===== src/rtl/keypad_pkg.sv =====
// rtl/keypad_pkg.sv - keypad key codes, lock FSM state encoding and defaults
package keypad_pkg;

  localparam logic [3:0] KEY_0 = 4'h0;
  localparam logic [3:0] KEY_1 = 4'h1;
  localparam logic [3:0] KEY_2 = 4'h2;
  localparam logic [3:0] KEY_3 = 4'h3;
  localparam logic [3:0] KEY_4 = 4'h4;
  localparam logic [3:0] KEY_5 = 4'h5;
  localparam logic [3:0] KEY_6 = 4'h6;
  localparam logic [3:0] KEY_7 = 4'h7;
  localparam logic [3:0] KEY_8 = 4'h8;
  localparam logic [3:0] KEY_9 = 4'h9;
  localparam logic [3:0] KEY_A = 4'hA;
  localparam logic [3:0] KEY_B = 4'hB;
  localparam logic [3:0] KEY_C = 4'hC;
  localparam logic [3:0] KEY_D = 4'hD;
  localparam logic [3:0] KEY_E = 4'hE;
  localparam logic [3:0] KEY_F = 4'hF;

  localparam logic [3:0] KEY_ENTER = KEY_A;
  localparam logic [3:0] KEY_PROG  = KEY_B;
  localparam logic [3:0] KEY_CLEAR = KEY_C;
  localparam logic [3:0] KEY_BKSP  = KEY_D;
  localparam logic [3:0] KEY_LOCK  = KEY_E;

  // Cycle defaults are held in the 24-bit timer width, so they wrap modulo 2^24
  localparam logic [15:0] DEF_CODE_RESET     = 16'h1234;
  localparam logic [1:0]  DEF_MAX_FAIL       = 2'd3;
  localparam logic [23:0] DEF_LOCKOUT_CYCLES = 24'(50_000_000);
  localparam logic [23:0] DEF_RELOCK_CYCLES  = 24'(250_000_000);

  typedef enum logic [2:0] {
    ST_LOCKED,
    ST_CHECK,
    ST_OPEN,
    ST_PROG,
    ST_LOCKOUT
  } lock_state_e;

  function automatic logic is_digit(input logic [3:0] k);
    return (k <= KEY_9);
  endfunction

endpackage


===== src/rtl/keypad_entry_buf.sv =====
// rtl/keypad_entry_buf.sv - 4-nibble entry shift buffer with push/pop/clear
module keypad_entry_buf (
  input  logic        clk,
  input  logic        reset,
  input  logic        push,
  input  logic        pop,
  input  logic        clear,
  input  logic [3:0]  din,
  output logic [15:0] entry,
  output logic [3:0]  entry_valid,
  output logic        full
);

  // clear wins over push, push over pop; valid bits always fill from bit 0
  always_ff @(posedge clk) begin
    if (reset || clear) begin
      entry       <= 16'h0;
      entry_valid <= 4'h0;
    end else if (push) begin
      entry       <= {entry[11:0], din};
      entry_valid <= {entry_valid[2:0], 1'b1};
    end else if (pop && (entry_valid != 4'h0)) begin
      entry       <= {4'h0, entry[15:4]};
      entry_valid <= {1'b0, entry_valid[3:1]};
    end
  end

  assign full = &entry_valid;

endmodule


===== src/rtl/keypad_lock_ctrl.sv =====
// rtl/keypad_lock_ctrl.sv - passcode lock FSM driving lock, alarm and entry display
module keypad_lock_ctrl
  import keypad_pkg::*;
#(
  parameter logic [15:0] CODE_RESET     = DEF_CODE_RESET,
  parameter logic [1:0]  MAX_FAIL       = DEF_MAX_FAIL,
  parameter logic [23:0] LOCKOUT_CYCLES = DEF_LOCKOUT_CYCLES,
  parameter logic [23:0] RELOCK_CYCLES  = DEF_RELOCK_CYCLES
) (
  input  logic        clk,
  input  logic        reset,
  input  logic        key_strobe,
  input  logic [3:0]  key_code,
  output logic [15:0] entry,
  output logic [3:0]  entry_valid,
  output logic        unlocked,
  output logic        prog_mode,
  output logic        alarm,
  output logic [1:0]  fail_cnt
);

  lock_state_e state, state_n;
  logic [23:0] timer, timer_n;
  logic [15:0] code;
  logic [1:0]  fail_n;
  logic        buf_push, buf_pop, buf_clear, buf_full, code_load;
  logic        relock_hit;

  keypad_entry_buf u_entry_buf (
    .clk         (clk),
    .reset       (reset),
    .push        (buf_push),
    .pop         (buf_pop),
    .clear       (buf_clear),
    .din         (key_code),
    .entry       (entry),
    .entry_valid (entry_valid),
    .full        (buf_full)
  );

  assign relock_hit = (timer == RELOCK_CYCLES - 24'd1);

  always_ff @(posedge clk) begin
    if (reset) begin
      state     <= ST_LOCKED;
      timer     <= 24'h0;
      code      <= CODE_RESET;
      fail_cnt  <= 2'd0;
      unlocked  <= 1'b0;
      prog_mode <= 1'b0;
      alarm     <= 1'b0;
    end else begin
      state     <= state_n;
      timer     <= timer_n;
      fail_cnt  <= fail_n;
      unlocked  <= (state_n == ST_OPEN) || (state_n == ST_PROG);
      prog_mode <= (state_n == ST_PROG);
      alarm     <= (state_n == ST_LOCKOUT);
      if (code_load) code <= entry;
    end
  end

  always_comb begin
    state_n   = state;
    timer_n   = timer + 24'd1;
    fail_n    = fail_cnt;
    buf_push  = 1'b0;
    buf_pop   = 1'b0;
    buf_clear = 1'b0;
    code_load = 1'b0;
    case (state)
      ST_LOCKED: begin
        timer_n = 24'h0;
        if (key_strobe) begin
          if (is_digit(key_code))          buf_push  = 1'b1;
          else if (key_code == KEY_CLEAR)  buf_clear = 1'b1;
          else if (key_code == KEY_BKSP)   buf_pop   = 1'b1;
          else if (key_code == KEY_ENTER) begin
            if (buf_full) state_n = ST_CHECK;
            else          buf_clear = 1'b1;
          end
        end
      end
      ST_CHECK: begin
        buf_clear = 1'b1;
        if (entry == code) begin
          state_n = ST_OPEN;
          fail_n  = 2'd0;
        end else if (fail_cnt + 2'd1 == MAX_FAIL) begin
          state_n = ST_LOCKOUT;
          fail_n  = MAX_FAIL;
        end else begin
          state_n = ST_LOCKED;
          fail_n  = fail_cnt + 2'd1;
        end
      end
      ST_OPEN: begin
        // relock timeout takes priority over a key arriving the same cycle
        if (relock_hit) begin
          state_n = ST_LOCKED;
        end else if (key_strobe) begin
          timer_n = 24'h0;
          if (key_code == KEY_LOCK) state_n = ST_LOCKED;
          else if (key_code == KEY_PROG) begin
            state_n   = ST_PROG;
            buf_clear = 1'b1;
          end
        end
      end
      ST_PROG: begin
        if (relock_hit) begin
          state_n   = ST_LOCKED;
          buf_clear = 1'b1;
        end else if (key_strobe) begin
          timer_n = 24'h0;
          if (is_digit(key_code))          buf_push  = 1'b1;
          else if (key_code == KEY_CLEAR)  buf_clear = 1'b1;
          else if (key_code == KEY_BKSP)   buf_pop   = 1'b1;
          else if (key_code == KEY_ENTER) begin
            buf_clear = 1'b1;
            if (buf_full) begin
              code_load = 1'b1;
              state_n   = ST_OPEN;
            end
          end else if (key_code == KEY_LOCK) begin
            buf_clear = 1'b1;
            state_n   = ST_LOCKED;
          end
        end
      end
      ST_LOCKOUT: begin
        if (timer == LOCKOUT_CYCLES - 24'd1) begin
          state_n = ST_LOCKED;
          fail_n  = 2'd0;
        end
      end
      default: begin
        state_n   = ST_LOCKED;
        buf_clear = 1'b1;
      end
    endcase
    if (state_n != state) timer_n = 24'h0;
  end

endmodule


===== config.mk =====
export PLATFORM = ihp-sg13g2
export DESIGN_NAME = keypad_lock_ctrl
export DESIGN_NICKNAME = d
export VERILOG_FILES = /design/src/rtl/keypad_pkg.sv /design/src/rtl/keypad_entry_buf.sv /design/src/rtl/keypad_lock_ctrl.sv
export SDC_FILE = /design/constraint.sdc
export NUM_CORES = 1
export LEC_CHECK = 0
export CORE_ASPECT_RATIO = 0.5
export CORE_MARGIN = 20
export CORE_UTILIZATION = 60
export DETAILED_ROUTE_END_ITERATION = 8
export DONT_BUFFER_PORTS = 1
export GPL_ROUTABILITY_DRIVEN = 0
export PLACE_DENSITY_LB_ADDON = 0.05
export SETUP_SLACK_MARGIN = 0.15
export SYNTH_ARGS = -nofsm -noshare
export SYNTH_HDL_FRONTEND = slang
export SYNTH_HIERARCHICAL = 1
export SYNTH_SLANG_ARGS = --single-unit

===== constraint.sdc =====
create_clock -name clk -period 5 [get_ports clk]
set_input_delay 0.25 -clock clk [delete_from_list [all_inputs] [get_ports clk]]
set_output_delay 0.25 -clock clk [all_outputs]
set_load 0.05 [all_outputs]

===== ihp-sg13g2_excerpts/config.mk =====
# Some lines of ihp-sg13g2/config.mk
# The design's config.mk overrides what is set with ?=.
export DONT_USE_CELLS += \
sg13g2_lgcp_1 \
sg13g2_sighold \
sg13g2_slgcp_1 \
sg13g2_dfrbp_2
export CORE_MARGIN ?= 17.5
export PLACE_DENSITY ?= 0.65
export MIN_ROUTING_LAYER    ?= Metal2
export MAX_ROUTING_LAYER    ?= Metal5

===== ihp-sg13g2_excerpts/tech.lef =====
# Some lines of ihp-sg13g2/lef/sg13g2_tech.lef
LAYER Metal1
  TYPE ROUTING ;
  DIRECTION HORIZONTAL ;
  PITCH 0.42 ;
  WIDTH 0.16 ;
END Metal1
LAYER Metal2
  TYPE ROUTING ;
  DIRECTION VERTICAL ;
  PITCH 0.48 ;
  WIDTH 0.20 ;
END Metal2
LAYER Metal3
  TYPE ROUTING ;
  DIRECTION HORIZONTAL ;
  PITCH 0.42 ;
  WIDTH 0.20 ;
END Metal3
LAYER Metal4
  TYPE ROUTING ;
  DIRECTION VERTICAL ;
  PITCH 0.48 ;
  WIDTH 0.20 ;
END Metal4
LAYER Metal5
  TYPE ROUTING ;
  DIRECTION HORIZONTAL ;
  PITCH 0.42 ;
  WIDTH 0.20 ;
END Metal5
# Some lines of ihp-sg13g2/lef/sg13g2_stdcell.lef
SITE CoreSite
  CLASS CORE ;
  SIZE 0.48 BY 3.78 ;
END CoreSite

===== ihp-sg13g2_excerpts/setRC.tcl =====
# Some lines of ihp-sg13g2/setRC.tcl
# kohm/um and pF/um, for estimates until the routed wires are extracted.
set_layer_rc -layer Metal2 -resistance 2.53519E-03 -capacitance 1.69121E-04
set_layer_rc -layer Metal3 -resistance 1.54329E-03 -capacitance 1.82832E-04
set_layer_rc -layer Metal4 -resistance 6.31424E-04 -capacitance 1.66454E-04
set_layer_rc -layer Metal5 -resistance 6.84051E-04 -capacitance 8.57431E-05
set_wire_rc -signal -resistance 2.07259E-03 -capacitance 1.73072E-04
set_wire_rc -clock -resistance 2.48603E-03 -capacitance 1.44812E-04

===== ihp-sg13g2_excerpts/cells.lib =====
/* An excerpt, not the whole library; the values are those that the flow read. Cells: for some kinds
   of gate, the type with the most instances after synthesis of run 1. It also covers part of the
   worst setup path after synthesis of run 1. Delay tables are given for some arcs of that path, cut
   to the rows and columns near its slews and loads. Of an arc's conditions, only those that set its
   delay on the path are kept. The other tables are samples, cut to their first index points.
   Everything else is left out. */
/* ihp-sg13g2/lib/sg13g2_stdcell_typ_1p20V_25C.lib */
library (sg13g2_stdcell_typ_1p20V_25C) {
  delay_model : table_lookup;
  capacitive_load_unit (1,pf);
  leakage_power_unit : "1pW";
  time_unit : "1ns";
  voltage_unit : "1V";
  input_threshold_pct_fall : 50;
  input_threshold_pct_rise : 50;
  nom_temperature : 25;
  nom_voltage : 1.2;
  output_threshold_pct_fall : 50;
  output_threshold_pct_rise : 50;
  slew_lower_threshold_pct_fall : 20;
  slew_lower_threshold_pct_rise : 20;
  slew_upper_threshold_pct_fall : 80;
  slew_upper_threshold_pct_rise : 80;
  operating_conditions (sg13g2_stdcell_typ_1p20V_25C) {
    process : 1;
    temperature : 25;
    voltage : 1.2;
  }
  power_lut_template (POWER_7x7ds1) {
    variable_1 : input_transition_time;
    variable_2 : total_output_net_capacitance;
  }
  lu_table_template (TIMING_DELAY_7x7ds1) {
    variable_1 : input_net_transition;
    variable_2 : total_output_net_capacitance;
  }
  power_lut_template (passive_POWER_7x1ds1) {
    variable_1 : input_transition_time;
  }
  cell (sg13g2_a21o_1) {
    area : 12.7008;
    pin (X) {
      direction : "output";
      function : "((A1*A2)+B1)";
      timing () {
        related_pin : "A2";
        timing_sense : positive_unate;
        timing_type : combinational;
        when : "!B1";
        cell_rise (TIMING_DELAY_7x7ds1) {
          index_1 ("0.0186, 0.0966");
          index_2 ("0.001, 0.0234");
          values ( \
            "0.0846909, 0.155278", \
            "0.117911, 0.188922" \
          );
        }
      }
    }
    pin (A1) {
      direction : "input";
      capacitance : 0.00271758;
    }
    pin (A2) {
      direction : "input";
      capacitance : 0.00280734;
    }
    pin (B1) {
      direction : "input";
      capacitance : 0.00263163;
    }
  }
  cell (sg13g2_a21oi_1) {
    area : 9.072;
    cell_leakage_power : 114.477;
    pin (Y) {
      direction : "output";
      function : "!((A1*A2)+B1)";
    }
    pin (A1) {
      direction : "input";
      capacitance : 0.00301392;
    }
    pin (A2) {
      direction : "input";
      capacitance : 0.00304949;
    }
    pin (B1) {
      direction : "input";
      capacitance : 0.00287829;
    }
  }
  cell (sg13g2_dfrbpq_1) {
    area : 48.9888;
    cell_leakage_power : 510.516;
    pin (Q) {
      direction : "output";
      function : "IQ";
      timing () {
        related_pin : "CLK";
        timing_sense : non_unate;
        timing_type : rising_edge;
        cell_rise (TIMING_DELAY_7x7ds1) {
          index_1 ("0.0186, 0.0966");
          index_2 ("0.001, 0.0234, 0.039");
          values ( \
            "0.156312, 0.221556, 0.264872", \
            "0.193883, 0.259702, 0.303134" \
          );
        }
      }
    }
    pin (CLK) {
      direction : "input";
      capacitance : 0.00276968;
      internal_power () {
        rise_power (passive_POWER_7x1ds1) {
          index_1 ("0.0186, 0.0966");
          values ( \
            "0.0110468, 0.0106605" \
          );
        }
      }
    }
    pin (D) {
      direction : "input";
      capacitance : 0.00141962;
    }
    pin (RESET_B) {
      direction : "input";
      capacitance : 0.00508666;
    }
    ff (IQ,IQN) {
      clear : "RESET_B'";
      clocked_on : "CLK";
      next_state : "D";
    }
  }
  cell (sg13g2_nand2_1) {
    area : 7.2576;
    cell_leakage_power : 81.2456;
    pin (Y) {
      direction : "output";
      function : "!(A*B)";
      internal_power () {
        related_pin : "B";
        rise_power (POWER_7x7ds1) {
          index_1 ("0.0186, 0.0966, 0.174");
          index_2 ("0.001, 0.0234, 0.039");
          values ( \
            "0.00191815, 0.00206323, 0.00203896", \
            "0.00176814, 0.00192937, 0.00193448", \
            "0.00188254, 0.00186873, 0.00190522" \
          );
        }
      }
    }
    pin (A) {
      direction : "input";
      capacitance : 0.00288593;
    }
    pin (B) {
      direction : "input";
      capacitance : 0.00297812;
    }
  }
  cell (sg13g2_nand4_1) {
    area : 10.8864;
    pin (Y) {
      direction : "output";
      function : "!(A*B*C*D)";
      timing () {
        related_pin : "C";
        timing_sense : negative_unate;
        timing_type : combinational;
        cell_fall (TIMING_DELAY_7x7ds1) {
          index_1 ("0.0186, 0.0966");
          index_2 ("0.001, 0.0234");
          values ( \
            "0.0791897, 0.257114", \
            "0.10484, 0.287102" \
          );
        }
      }
    }
    pin (A) {
      direction : "input";
      capacitance : 0.00287103;
    }
    pin (B) {
      direction : "input";
      capacitance : 0.00301034;
    }
    pin (C) {
      direction : "input";
      capacitance : 0.00302907;
    }
    pin (D) {
      direction : "input";
      capacitance : 0.00299934;
    }
  }
  cell (sg13g2_nor2_1) {
    area : 7.2576;
    pin (Y) {
      direction : "output";
      function : "!(A+B)";
      timing () {
        related_pin : "A";
        timing_sense : negative_unate;
        timing_type : combinational;
        cell_fall (TIMING_DELAY_7x7ds1) {
          index_1 ("0.0186, 0.0966, 0.174");
          index_2 ("0.001, 0.0234, 0.039");
          values ( \
            "0.025147, 0.0766595, 0.111257", \
            "0.0514367, 0.123247, 0.160424", \
            "0.0665129, 0.158645, 0.202051" \
          );
        }
      }
    }
    pin (A) {
      direction : "input";
      capacitance : 0.00304068;
    }
    pin (B) {
      direction : "input";
      capacitance : 0.00291906;
    }
  }
}

Use of the excerpt's cells after synthesis of run 1
Instances and area
  dfrbpq_1: count 66, area 3233.3 µm²
  nand2_1: count 53, area 384.7 µm²
  a21oi_1: count 39, area 353.8 µm²
  nor2_1: count 17, area 123.4 µm²
  nand4_1: count 15, area 163.3 µm²
  a21o_1: count 2, area 25.4 µm²
  other types (32): count 241, area 2678.0 µm²
  total: count 433, area 6961.8 µm²

Cell delays on the worst setup path before layout of run 1
Ideal clock, no wire load.
Launch
  path type: reg-to-reg
  launch clock arrival: 0.0000 ns
Arc by arc
  dfrbpq_1: pins CLK to Q, edges rise to rise, input transition 0.0000 ns, load capacitance 0.0205 pF, cell delay 0.2041 ns
  nand4_1: pins C to Y, edges rise to fall, input transition 0.0921 ns, load capacitance 0.0146 pF, cell delay 0.2135 ns
  nor2_2: pins B to Y, edges fall to rise, input transition 0.1942 ns, load capacitance 0.0249 pF, cell delay 0.1722 ns
  nand4_1: pins A to Y, edges rise to fall, input transition 0.1466 ns, load capacitance 0.0141 pF, cell delay 0.2096 ns
  nand3_1: pins C to Y, edges fall to rise, input transition 0.2081 ns, load capacitance 0.0028 pF, cell delay 0.0929 ns
  a21o_1: pins A2 to X, edges rise to rise, input transition 0.0668 ns, load capacitance 0.0060 pF, cell delay 0.1210 ns
  nor2_1: pins A to Y, edges rise to fall, input transition 0.0408 ns, load capacitance 0.0084 pF, cell delay 0.0516 ns
  buf_8: pins A to X, edges fall to fall, input transition 0.0421 ns, load capacitance 0.0375 pF, cell delay 0.0872 ns
  dlygate4sd2_1: pins A to X, edges fall to fall, input transition 0.0302 ns, load capacitance 0.0297 pF, cell delay 0.2721 ns
  a221oi_1: pins A2 to Y, edges fall to rise, input transition 0.1024 ns, load capacitance 0.0014 pF, cell delay 0.1541 ns
At the end point
  arrival: 1.5783 ns
  required time: 4.8617 ns
  setup slack: 3.2834 ns

==> impl_metrics.ini, run 1 <==
[run_status]
run_status = finished, violations left
violations = fanout limit

[grt]
antenna_found_initial = 0
grt_pass1_vias = 3208
grt_use_total = 0.0756
grt.overflow.total = 0
grt_max_degree = 24
grt_pass1_wl_mm = 19.7

[detailed_routing]
drt-total-wl_mm = 12.2
ant_nets = 0
wl_per_cell_um = 22.9
vias = 3212
drt-initial-drc-count = 209
drc_errors = 0
viasPerCell = 6.01
first_pass_iters = 4

[pwr]
combinationalPowerShare = 0.029
p_clk_frac = 0.465
p_seq_frac = 0.506
cellInternalPower_mw = 1.22
p_total_mw = 1.47
switching_share = 0.171
ir_drop_mv = 4.39
p_sw_mw = 0.252
p_leak_nw = 218
power_density_nw_per_um2 = 180

[logic_synthesis]
synth-compound-area-share = 0.133
syn_area_um2 = 6960
synth_comb_area_leader = simple AND/OR/NAND/NOR gates
synthTopCellsByCount = dfrbpq_1 (66), nand2_1 (53), a21oi_1 (39)
synth.most_common_cell = dfrbpq_1
ys_seq_area_frac = 0.464
synth_cell_type_count = 38
synth_mux_area_frac = 0.0182
yosys_warnings = 4
synthTopCellsByArea = dfrbpq_1 (46%), xnor2_1 (6.3%), nand2_1 (5.5%)
synth-simple-area-share = 0.238
yosysTopAreaCell = dfrbpq_1
syn_avg_cell_area_um2 = 16.1
ys_ff_latch = 66
synth_xor_area_frac = 0.0813
synth_top_flop_cell = dfrbpq_1
yosys.area.top_type_share = 0.464
syn_inst = 433

[place]
dpl_cell_area_um2 = 7300
dp_cells = 499
port_buffers = 0
dp_hpwl_mm = 9.07
pre_cts_ws_ns = 2.89

[timing]
final.period_utilization = 0.437
tns_ns = 0
hold_viol = 0
worst_pin_slew_ns = 0.483
drv_fanout = 2
holdWs_ns = 0.00831
slew_violations = 0
slew_headroom = 0.807
setup-violations-final = 0
skew_ns = 0.00600
finalCriticalPeriod_ns = 2.19
max_freq_ghz = 0.458
rsz0062_at_grt = no
fin_ws_ns = 2.81

[cts]
clkTransAtPathRegs_ns = 0.03
cts.htree.levels = 4
clkLatencyLatePin_ns = 0.30
cts_tree = built
cts_hold_buf = 3
post-cts-setup-buffers = 0
cts-root-buf = buf_8
cts_num_sinks = 66
clk_path_buf_depth = 2
cts_resized = 0
numCtsBuffers = 17

[finish]
diodes = 0
drive_gt1_frac = 0.0449
final_cells = 534
fin_nets = 529
fillers = 484
syn_to_final_growth_pct = 17.6
final_util = 0.749
postLayoutCellArea_um2 = 8190

[die]
taps = 0
die-area_um2 = 22300
std_cell_rows = 19
die_w_um = 192
dieHeight_um = 116
ios = 32
core_region_area_um2 = 10900
start_util = 0.637

[critical_path]
required_ns = 5.14
cp-start-kind = flip-flop
cp_max_fo = 8
arrival_ns = 2.33
crit_type = flip-flop to flip-flop
end_kind = flip-flop

[run]
maxCapViolCount = 0

[worst_hold_path]
hp-class = input port to flip-flop
final cells by class:
type / instances / area [um^2] / area share
Sequential cell: 66 / 3230 / 0.395
Tie cell: 66 / 479 / 0.0585
Multi-Input combinational cell: 321 / 3280 / 0.401
Clock buffer: 17 / 749 / 0.0915
Clock inverter: 14 / 76.2 / 0.00931
Timing Repair Buffer: 27 / 232 / 0.0284
Inverter: 23 / 138 / 0.0168
final timing paths:
path	startpoint	end	slack, ns	depth (start not counted)
worst max-delay path	timer[0]	u_entry_buf/entry[5]	2.81	11
worst min-delay path	reset	alarm	0.008	1
worst max register to register	timer[0]	u_entry_buf/entry[5]	2.81	11
worst min register to register	code[1]	code[1]	0.31	2
power groups by stage:
stage / registers [mW] / clock network, mW / logic, mW
after CTS: 0.746 / 0.695 / 0.0394
final: 0.746 / 0.686 / 0.0420
after global placement: 0.752 / 0 / 0.0359
after detailed placement: 0.752 / 0 / 0.0373
after global routing: 0.747 / 0.718 / 0.0475
after floorplan: 0.747 / 0 / 0.0376
logic make-up (layout without fill, tap and decap cells):
family / after synthesis / in the layout
buffers and inverters: 44 / 81
xor gates and xnor gates: 39 / 39
other: 2 / 66
AOI/OAI and AO/OA: 92 / 92
muxes: 7 / 7
and+or+nand+nor: 183 / 183
DFF: 66 / 66
sequential cells by signal (all words and copies together) (netlist names):
| register | cells |
|---|---|
| prog_mode | 1 |
| u_entry_buf/entry_valid | 4 |
| timer | 24 |
| code | 16 |
| fail_cnt | 2 |
| alarm | 1 |
| u_entry_buf/entry | 16 |
| unlocked | 1 |
| state | 1 |
cells in the final DEF, fill, tap and decap left out, types with 5 or more instances in the layout:
cell      count
tiehi        66
nor2_1       17
buf_1        23
nand3_1      11
and2_1       37
nor2b_1       5
xnor2_1      30
nand2_1      53
buf_16       16
nor3_1        7
inv_1        36
or2_1         9
a21oi_1      39
a221oi_1     14
nand2b_1      5
mux2_1        7
o21ai_1      34
dfrbpq_1     66
nor4_1        8
nand4_1      15
xor2_1        9
worst max-delay path, stage by stage (launching register included):
cell and delay (ns):
dfrbpq_1 0.24, nand4_1 0.27, nor2_2 0.22, nand4_1 0.29, nand3_1 0.11, a21o_1 0.13
nor3_1 0.12, inv_8 0.04, buf_1 0.14, buf_1 0.21, o21ai_1 0.11, a221oi_1 0.15
per-layer routing:
metal / GRT usage / part of all wire / wire (um) / up-vias
Metal5: 0 / 0.00041 / 5 / -
Metal4: 0.00238 / 0.036 / 440 / 4
Metal1: - / - / - / 1666
Metal2: 0.186 / 0.54 / 6570 / 1444
Metal3: 0.121 / 0.43 / 5230 / 98
No activity file was read; power rests on OpenSTA's default activity.
==> inputs of run 2 (changes only) <==
- ABC_AREA: default -> 1
- clock period: 5 -> 2.05 ns (I/O delays scaled with it)
==> impl_metrics.ini, run 2 <==
[run_status]
run_status = finished, violations left
violations = fanout limit

[critical_path]
end_kind = flip-flop
crit_start = timer[0]
crit_type = flip-flop to flip-flop
rr_startpoint = timer[0]
cp-start-kind = flip-flop
r2r-end = timer[23]
cp_max_fo = 4
rr_worst_depth = 14
cp-endpoint = timer[23]
arrival_ns = 2.14
r2r_setup_slack_ns = 0.08
required_ns = 2.22

[run]
maxCapViolCount = 0

[logic_synthesis]
synth_cell_type_count = 31
ys_seq_area_frac = 0.478
synthTopCellsByArea = dfrbpq_1 (48%), a21oi_1 (7.8%), inv_1 (6.2%)
yosys_warnings = 4
ys_ff_latch = 66
syn_avg_cell_area_um2 = 14.1
syn_area_um2 = 6760
synthTopCellsByCount = inv_1 (77), dfrbpq_1 (66), a21oi_1 (58)
synth.most_common_cell = inv_1
syn_inst = 480
synth_top_flop_cell = dfrbpq_1
yosys.area.top_type_share = 0.478
yosysTopAreaCell = dfrbpq_1

[timing]
drv_fanout = 1
finalCriticalPeriod_ns = 1.97
setup-violations-final = 0
slew_headroom = 0.861
skew_ns = 0.0147
final.period_utilization = 0.961
rsz0062_at_grt = yes
holdWs_ns = 0.0468
slew_violations = 0
worst_pin_slew_ns = 0.348
max_freq_ghz = 0.508
hold_viol = 0

[cts]
numCtsBuffers = 17
cts-root-buf = buf_8
cts_tree = built
cts_num_sinks = 66
cts.htree.levels = 4
clk_path_buf_depth = 2
clkTransAtPathRegs_ns = 0.03
clkLatencyLatePin_ns = 0.30

[detailed_routing]
wl_per_cell_um = 21.0
ant_nets = 0
drt-total-wl_mm = 13.5
drt-initial-drc-count = 317
viasPerCell = 5.60
drc_errors = 0
vias = 3601
first_pass_iters = 4

[place]
dp_hpwl_mm = 9.63
dp_cells = 584
port_buffers = 0

[pwr]
p_leak_nw = 184
ir_drop_mv = 11.0
power_density_nw_per_um2 = 432

[finish]
layout_common_cells = inv_1 (91), tiehi (66), dfrbpq_1 (64), buf_1 (64), a21oi_1 (57)
final_util = 0.804
diodes = 0
drive_gt1_frac = 0.109
final_cells = 643
reg_top3 = timer: 24 flops, code: 16 flops, u_entry_buf/entry: 16 flops
largest-register = timer
fin_nets = 638
largest_reg_flops = 24
final_common_cell = inv_1
syn_to_final_growth_pct = 28.0

[grt]
grt_use_total = 0.0822
grt_pass1_vias = 3287
antenna_found_initial = 0
grt_max_degree = 17
grt.overflow.total = 0
grt_pass1_wl_mm = 20.4

[die]
dieHeight_um = 115
ios = 32
start_util = 0.629
die-area_um2 = 21900
std_cell_rows = 19
core_region_area_um2 = 10800
taps = 0
die_w_um = 190

[worst_hold_path]
hp-class = input port to flip-flop
[run 2: changes by cell type after synthesis, sizes merged, moves of 18 or more]
cell   delta
inv      +55
nor3     +27
and2     -35
nand3    +21
xnor2    -18
nor2     +22
a21oi    +19
[run 2: where the power goes]
part / internal (mW) / switching (mW)
clock network: 1.19 / 0.491
registers: 1.77 / 0.0133
logic: 0.0897 / 0.188
[run 2: layout make-up]
type,instances,area (um^2)
clock buffer,17,749
inverter,78,426
tie,66,479
sequential,66,3240
clock inverter,14,76.2
timing repair buffer,82,688
fill,458,2100
multi-input combinational,320,3000
[run 2: worst min-delay path by stage]
| stage | start | to | slack (ns) | cells past startpoint |
|---|---|---|---|---|
| 2_1_floorplan | reset | u_entry_buf/entry[10] | 0.26 | 3 |
| 3_3_place_gp | reset | unlocked | 0.17 | 1 |
| 3_5_place_dp | reset | prog_mode | 0.17 | 1 |
| 5_1_grt | key_code[2] | u_entry_buf/entry[2] | 0.04 | 3 |
| 6_report | key_code[2] | u_entry_buf/entry[2] | 0.05 | 3 |
| 4_1_cts | reset | u_entry_buf/entry[4] | 0.005 | 3 |
[run 2: cells by family (layout without fill, tap and decap cells)]
| logic type | after synthesis | after routing | share of synthesized area |
|---|---|---|---|
| AO/OA/AOI/OAI | 90 | 90 | 0.124 |
| XOR/XNOR | 12 | 12 | 0.0258 |
| buffers and inverters | 92 | 191 | 0.0848 |
| flip-flops | 66 | 66 | 0.478 |
| other | 2 | 66 | 0.00215 |
| AND/OR/NAND/NOR | 218 | 218 | 0.285 |
[run 2: worst max-delay path, cell delays in order, from the launching register on]
cell and delay [ns]:
dfrbpq_2 0.20, nand2_2 0.07, nor3_2 0.14, nand4_1 0.18
buf_2 0.14, nor3_2 0.13, nand4_1 0.11, buf_2 0.11
nor3_2 0.10, nand3_1 0.14, nor3_2 0.14, nand3_1 0.14
nand2_1 0.07, nand2_1 0.09, a21oi_2 0.08
[run 2: per-layer routing]
metal / routed length (um) / part of all wire / global-route usage / up-vias
Metal1: - / - / - / 1877
Metal2: 7450 / 0.55 / 0.215 / 1616
Metal3: 5630 / 0.42 / 0.127 / 106
Metal4: 445 / 0.033 / 0 / 2
Metal5: 12 / 0.00089 / 0 / -
[run 2: repair_timing]
item	CTS	global route
resized for setup	8	24
gates cloned	0	0
hold endpoints to repair	9	2
hold buffers	1	2
setup buffers	3	21
pin swaps	2	10
endpoints found under the setup margin	22	50
[run 2: stage by stage]
stage / setup TNS (ns) / setup WS [ns] / instance area, um^2 / total power, mW
floorplan: 0 / 0.293 / 7230 / 2.00
global placement: 0 / 0.200 / 7470 / 2.05
detailed placement: 0 / 0.0834 / 7470 / 2.05
CTS: 0 / 0.127 / 8360 / 3.74
global route: -0.00826 / -0.00826 / 8650 / 3.83
finish: 0 / 0.0801 / 8650 / 3.74
==> inputs of run 3 (changes only) <==
==> constraint.sdc (replaced) <==
create_clock -name clk -period 2.05 [get_ports clk]
set_input_delay 0.1025 -clock clk [delete_from_list [all_inputs] [get_ports clk]]
set_output_delay 0.1025 -clock clk [all_outputs]
set_load 0.005 [all_outputs]
==> impl_metrics.ini, run 3 (same netlist as run 2, synthesis figures left out) <==
[cts]
clkTransAtPathRegs_ns = 0.03
numCtsBuffers = 17
cts_num_sinks = 66
cts.htree.levels = 4
clkLatencyLatePin_ns = 0.29
clk_path_buf_depth = 2
cts_tree = built
cts-root-buf = buf_8

[finish]
largest_reg_flops = 24
reg_top3 = timer: 24 flops, code: 16 flops, u_entry_buf/entry: 16 flops
layout_common_cells = inv_1 (91), tiehi (66), dfrbpq_1 (64)
fillers = 436
diodes = 0
largest-register = timer
final_common_cell = inv_1
drive_gt1_frac = 0.129
fin_nets = 617
regArea_um2 = 3240
final_util = 0.799
syn_to_final_growth_pct = 27.1
multiInputGateArea_um2 = 3040

[detailed_routing]
dr_wl_metal3_mm = 5.51
viasPerCell = 5.60
vias = 3482
first_pass_iters = 4
metal2_length_mm = 7.17
wl_per_cell_um = 21.2
ant_nets = 0
drt-initial-drc-count = 230
drt-total-wl_mm = 13.2
wl_metal4_um = 489
drc_errors = 0

[critical_path]
arrival_ns = 2.11
end_kind = flip-flop
cp-endpoint = timer[23]
rr_startpoint = timer[1]
crit_type = flip-flop to flip-flop
rr_worst_depth = 14
cp-start-kind = flip-flop
crit_start = timer[1]
required_ns = 2.21
r2r_setup_slack_ns = 0.1
r2r-end = timer[23]
cp_max_fo = 3

[die]
die_w_um = 190
core_region_area_um2 = 10800
die-area_um2 = 21900
start_util = 0.629
ios = 32
taps = 0
dieHeight_um = 115
std_cell_rows = 19

[run_status]
violations = fanout limit
run_status = finished, violations left

[grt]
grt_max_degree = 17
grt_pass1_wl_mm = 19.8
grt_use_total = 0.0797
grt_pass1_vias = 3231
grt.overflow.total = 0
antenna_found_initial = 0

[run]
maxCapViolCount = 0

[timing]
slew_violations = 0
finalCriticalPeriod_ns = 1.95
hold_viol = 0
setup-violations-final = 0
drv_fanout = 1
final.period_utilization = 0.952
slew_headroom = 0.866
worst_pin_slew_ns = 0.335
skew_ns = 0.00578
rsz0062_at_grt = yes
max_freq_ghz = 0.512

[place]
dp_hpwl_mm = 9.14
port_buffers = 0

[pwr]
ir_drop_mv = 12.0
p_total_mw = 3.67
p_leak_nw = 194
power_density_nw_per_um2 = 427

[worst_hold_path]
min_path_cells = 3
hp-class = input port to flip-flop
[run 3: routing by layer]
layer   vias up  track usage  share of wire
Metal5        -            0              0
Metal2     1552        0.209           0.54
Metal1     1835            -              -
Metal3       95        0.123           0.42
Metal4        0     0.000218          0.037
[run 3: cell type report]
| cell class | count | share of cell area |
|---|---|---|
| repair buffers | 61 | 0.0680 |
| multi-input cells | 320 | 0.354 |
| tie cells | 66 | 0.0557 |
| clock buffers | 17 | 0.0872 |
| clock inverters | 14 | 0.00887 |
| inverters | 78 | 0.0496 |
| flip-flops and latches | 66 | 0.377 |
[run 3: critical path, cell delays in order (launching register included)]
cell and delay (ns):
dfrbpq_2 0.20, nand2_2 0.07, nor3_2 0.15, nand4_1 0.16, buf_2 0.12, nor3_2 0.13
nand4_1 0.15, buf_2 0.12, nor3_2 0.11, nand3_1 0.14, nor3_2 0.16, nand3_1 0.13
nand2_1 0.06, nand2_1 0.06, a21oi_1 0.07
[run 3: how the worst min path moves through the flow]
stage / startpoint / end
floorplan: prog_mode / prog_mode
global placement: reset / unlocked
detailed placement: reset / alarm
CTS: reset / fail_cnt[0]
global route: reset / code[0]
finish: reset / fail_cnt[0]
[run 3: power breakdown]
| group | internal (mW) | switching (mW) |
|---|---|---|
| Clock | 1.19 | 0.470 |
| Combinational | 0.0890 | 0.123 |
| Sequential | 1.77 | 0.0308 |
| Total | 3.05 | 0.623 |
[run 3: per-stage QoR]
step / cell area [um^2] / setup TNS (ns) / hold WS [ns] / worst slack (ns) / std cells
6_report: 8590 / 0 / 0.0331 / 0.0980 / 622
5_1_grt: 8590 / -0.107 / 0.0370 / -0.0419 / 622
4_1_cts: 8220 / 0 / 0.0184 / 0.146 / 599
3_5_place_dp: 7340 / 0 / 0.167 / 0.132 / 565
3_3_place_gp: 7340 / 0 / 0.167 / 0.216 / 565
2_1_floorplan: 7230 / 0 / 0.258 / 0.298 / 544
[run 3: timing repair]
| action | 4_1_cts | 5_1_grt |
|---|---|---|
| pin swaps | 0 | 12 |
| setup buffers | 1 | 22 |
| setup endpoints to repair | 17 | 42 |
| hold buffers | 2 | 0 |
| hold endpoints to repair | 9 | 0 |
| gates resized for setup | 5 | 42 |
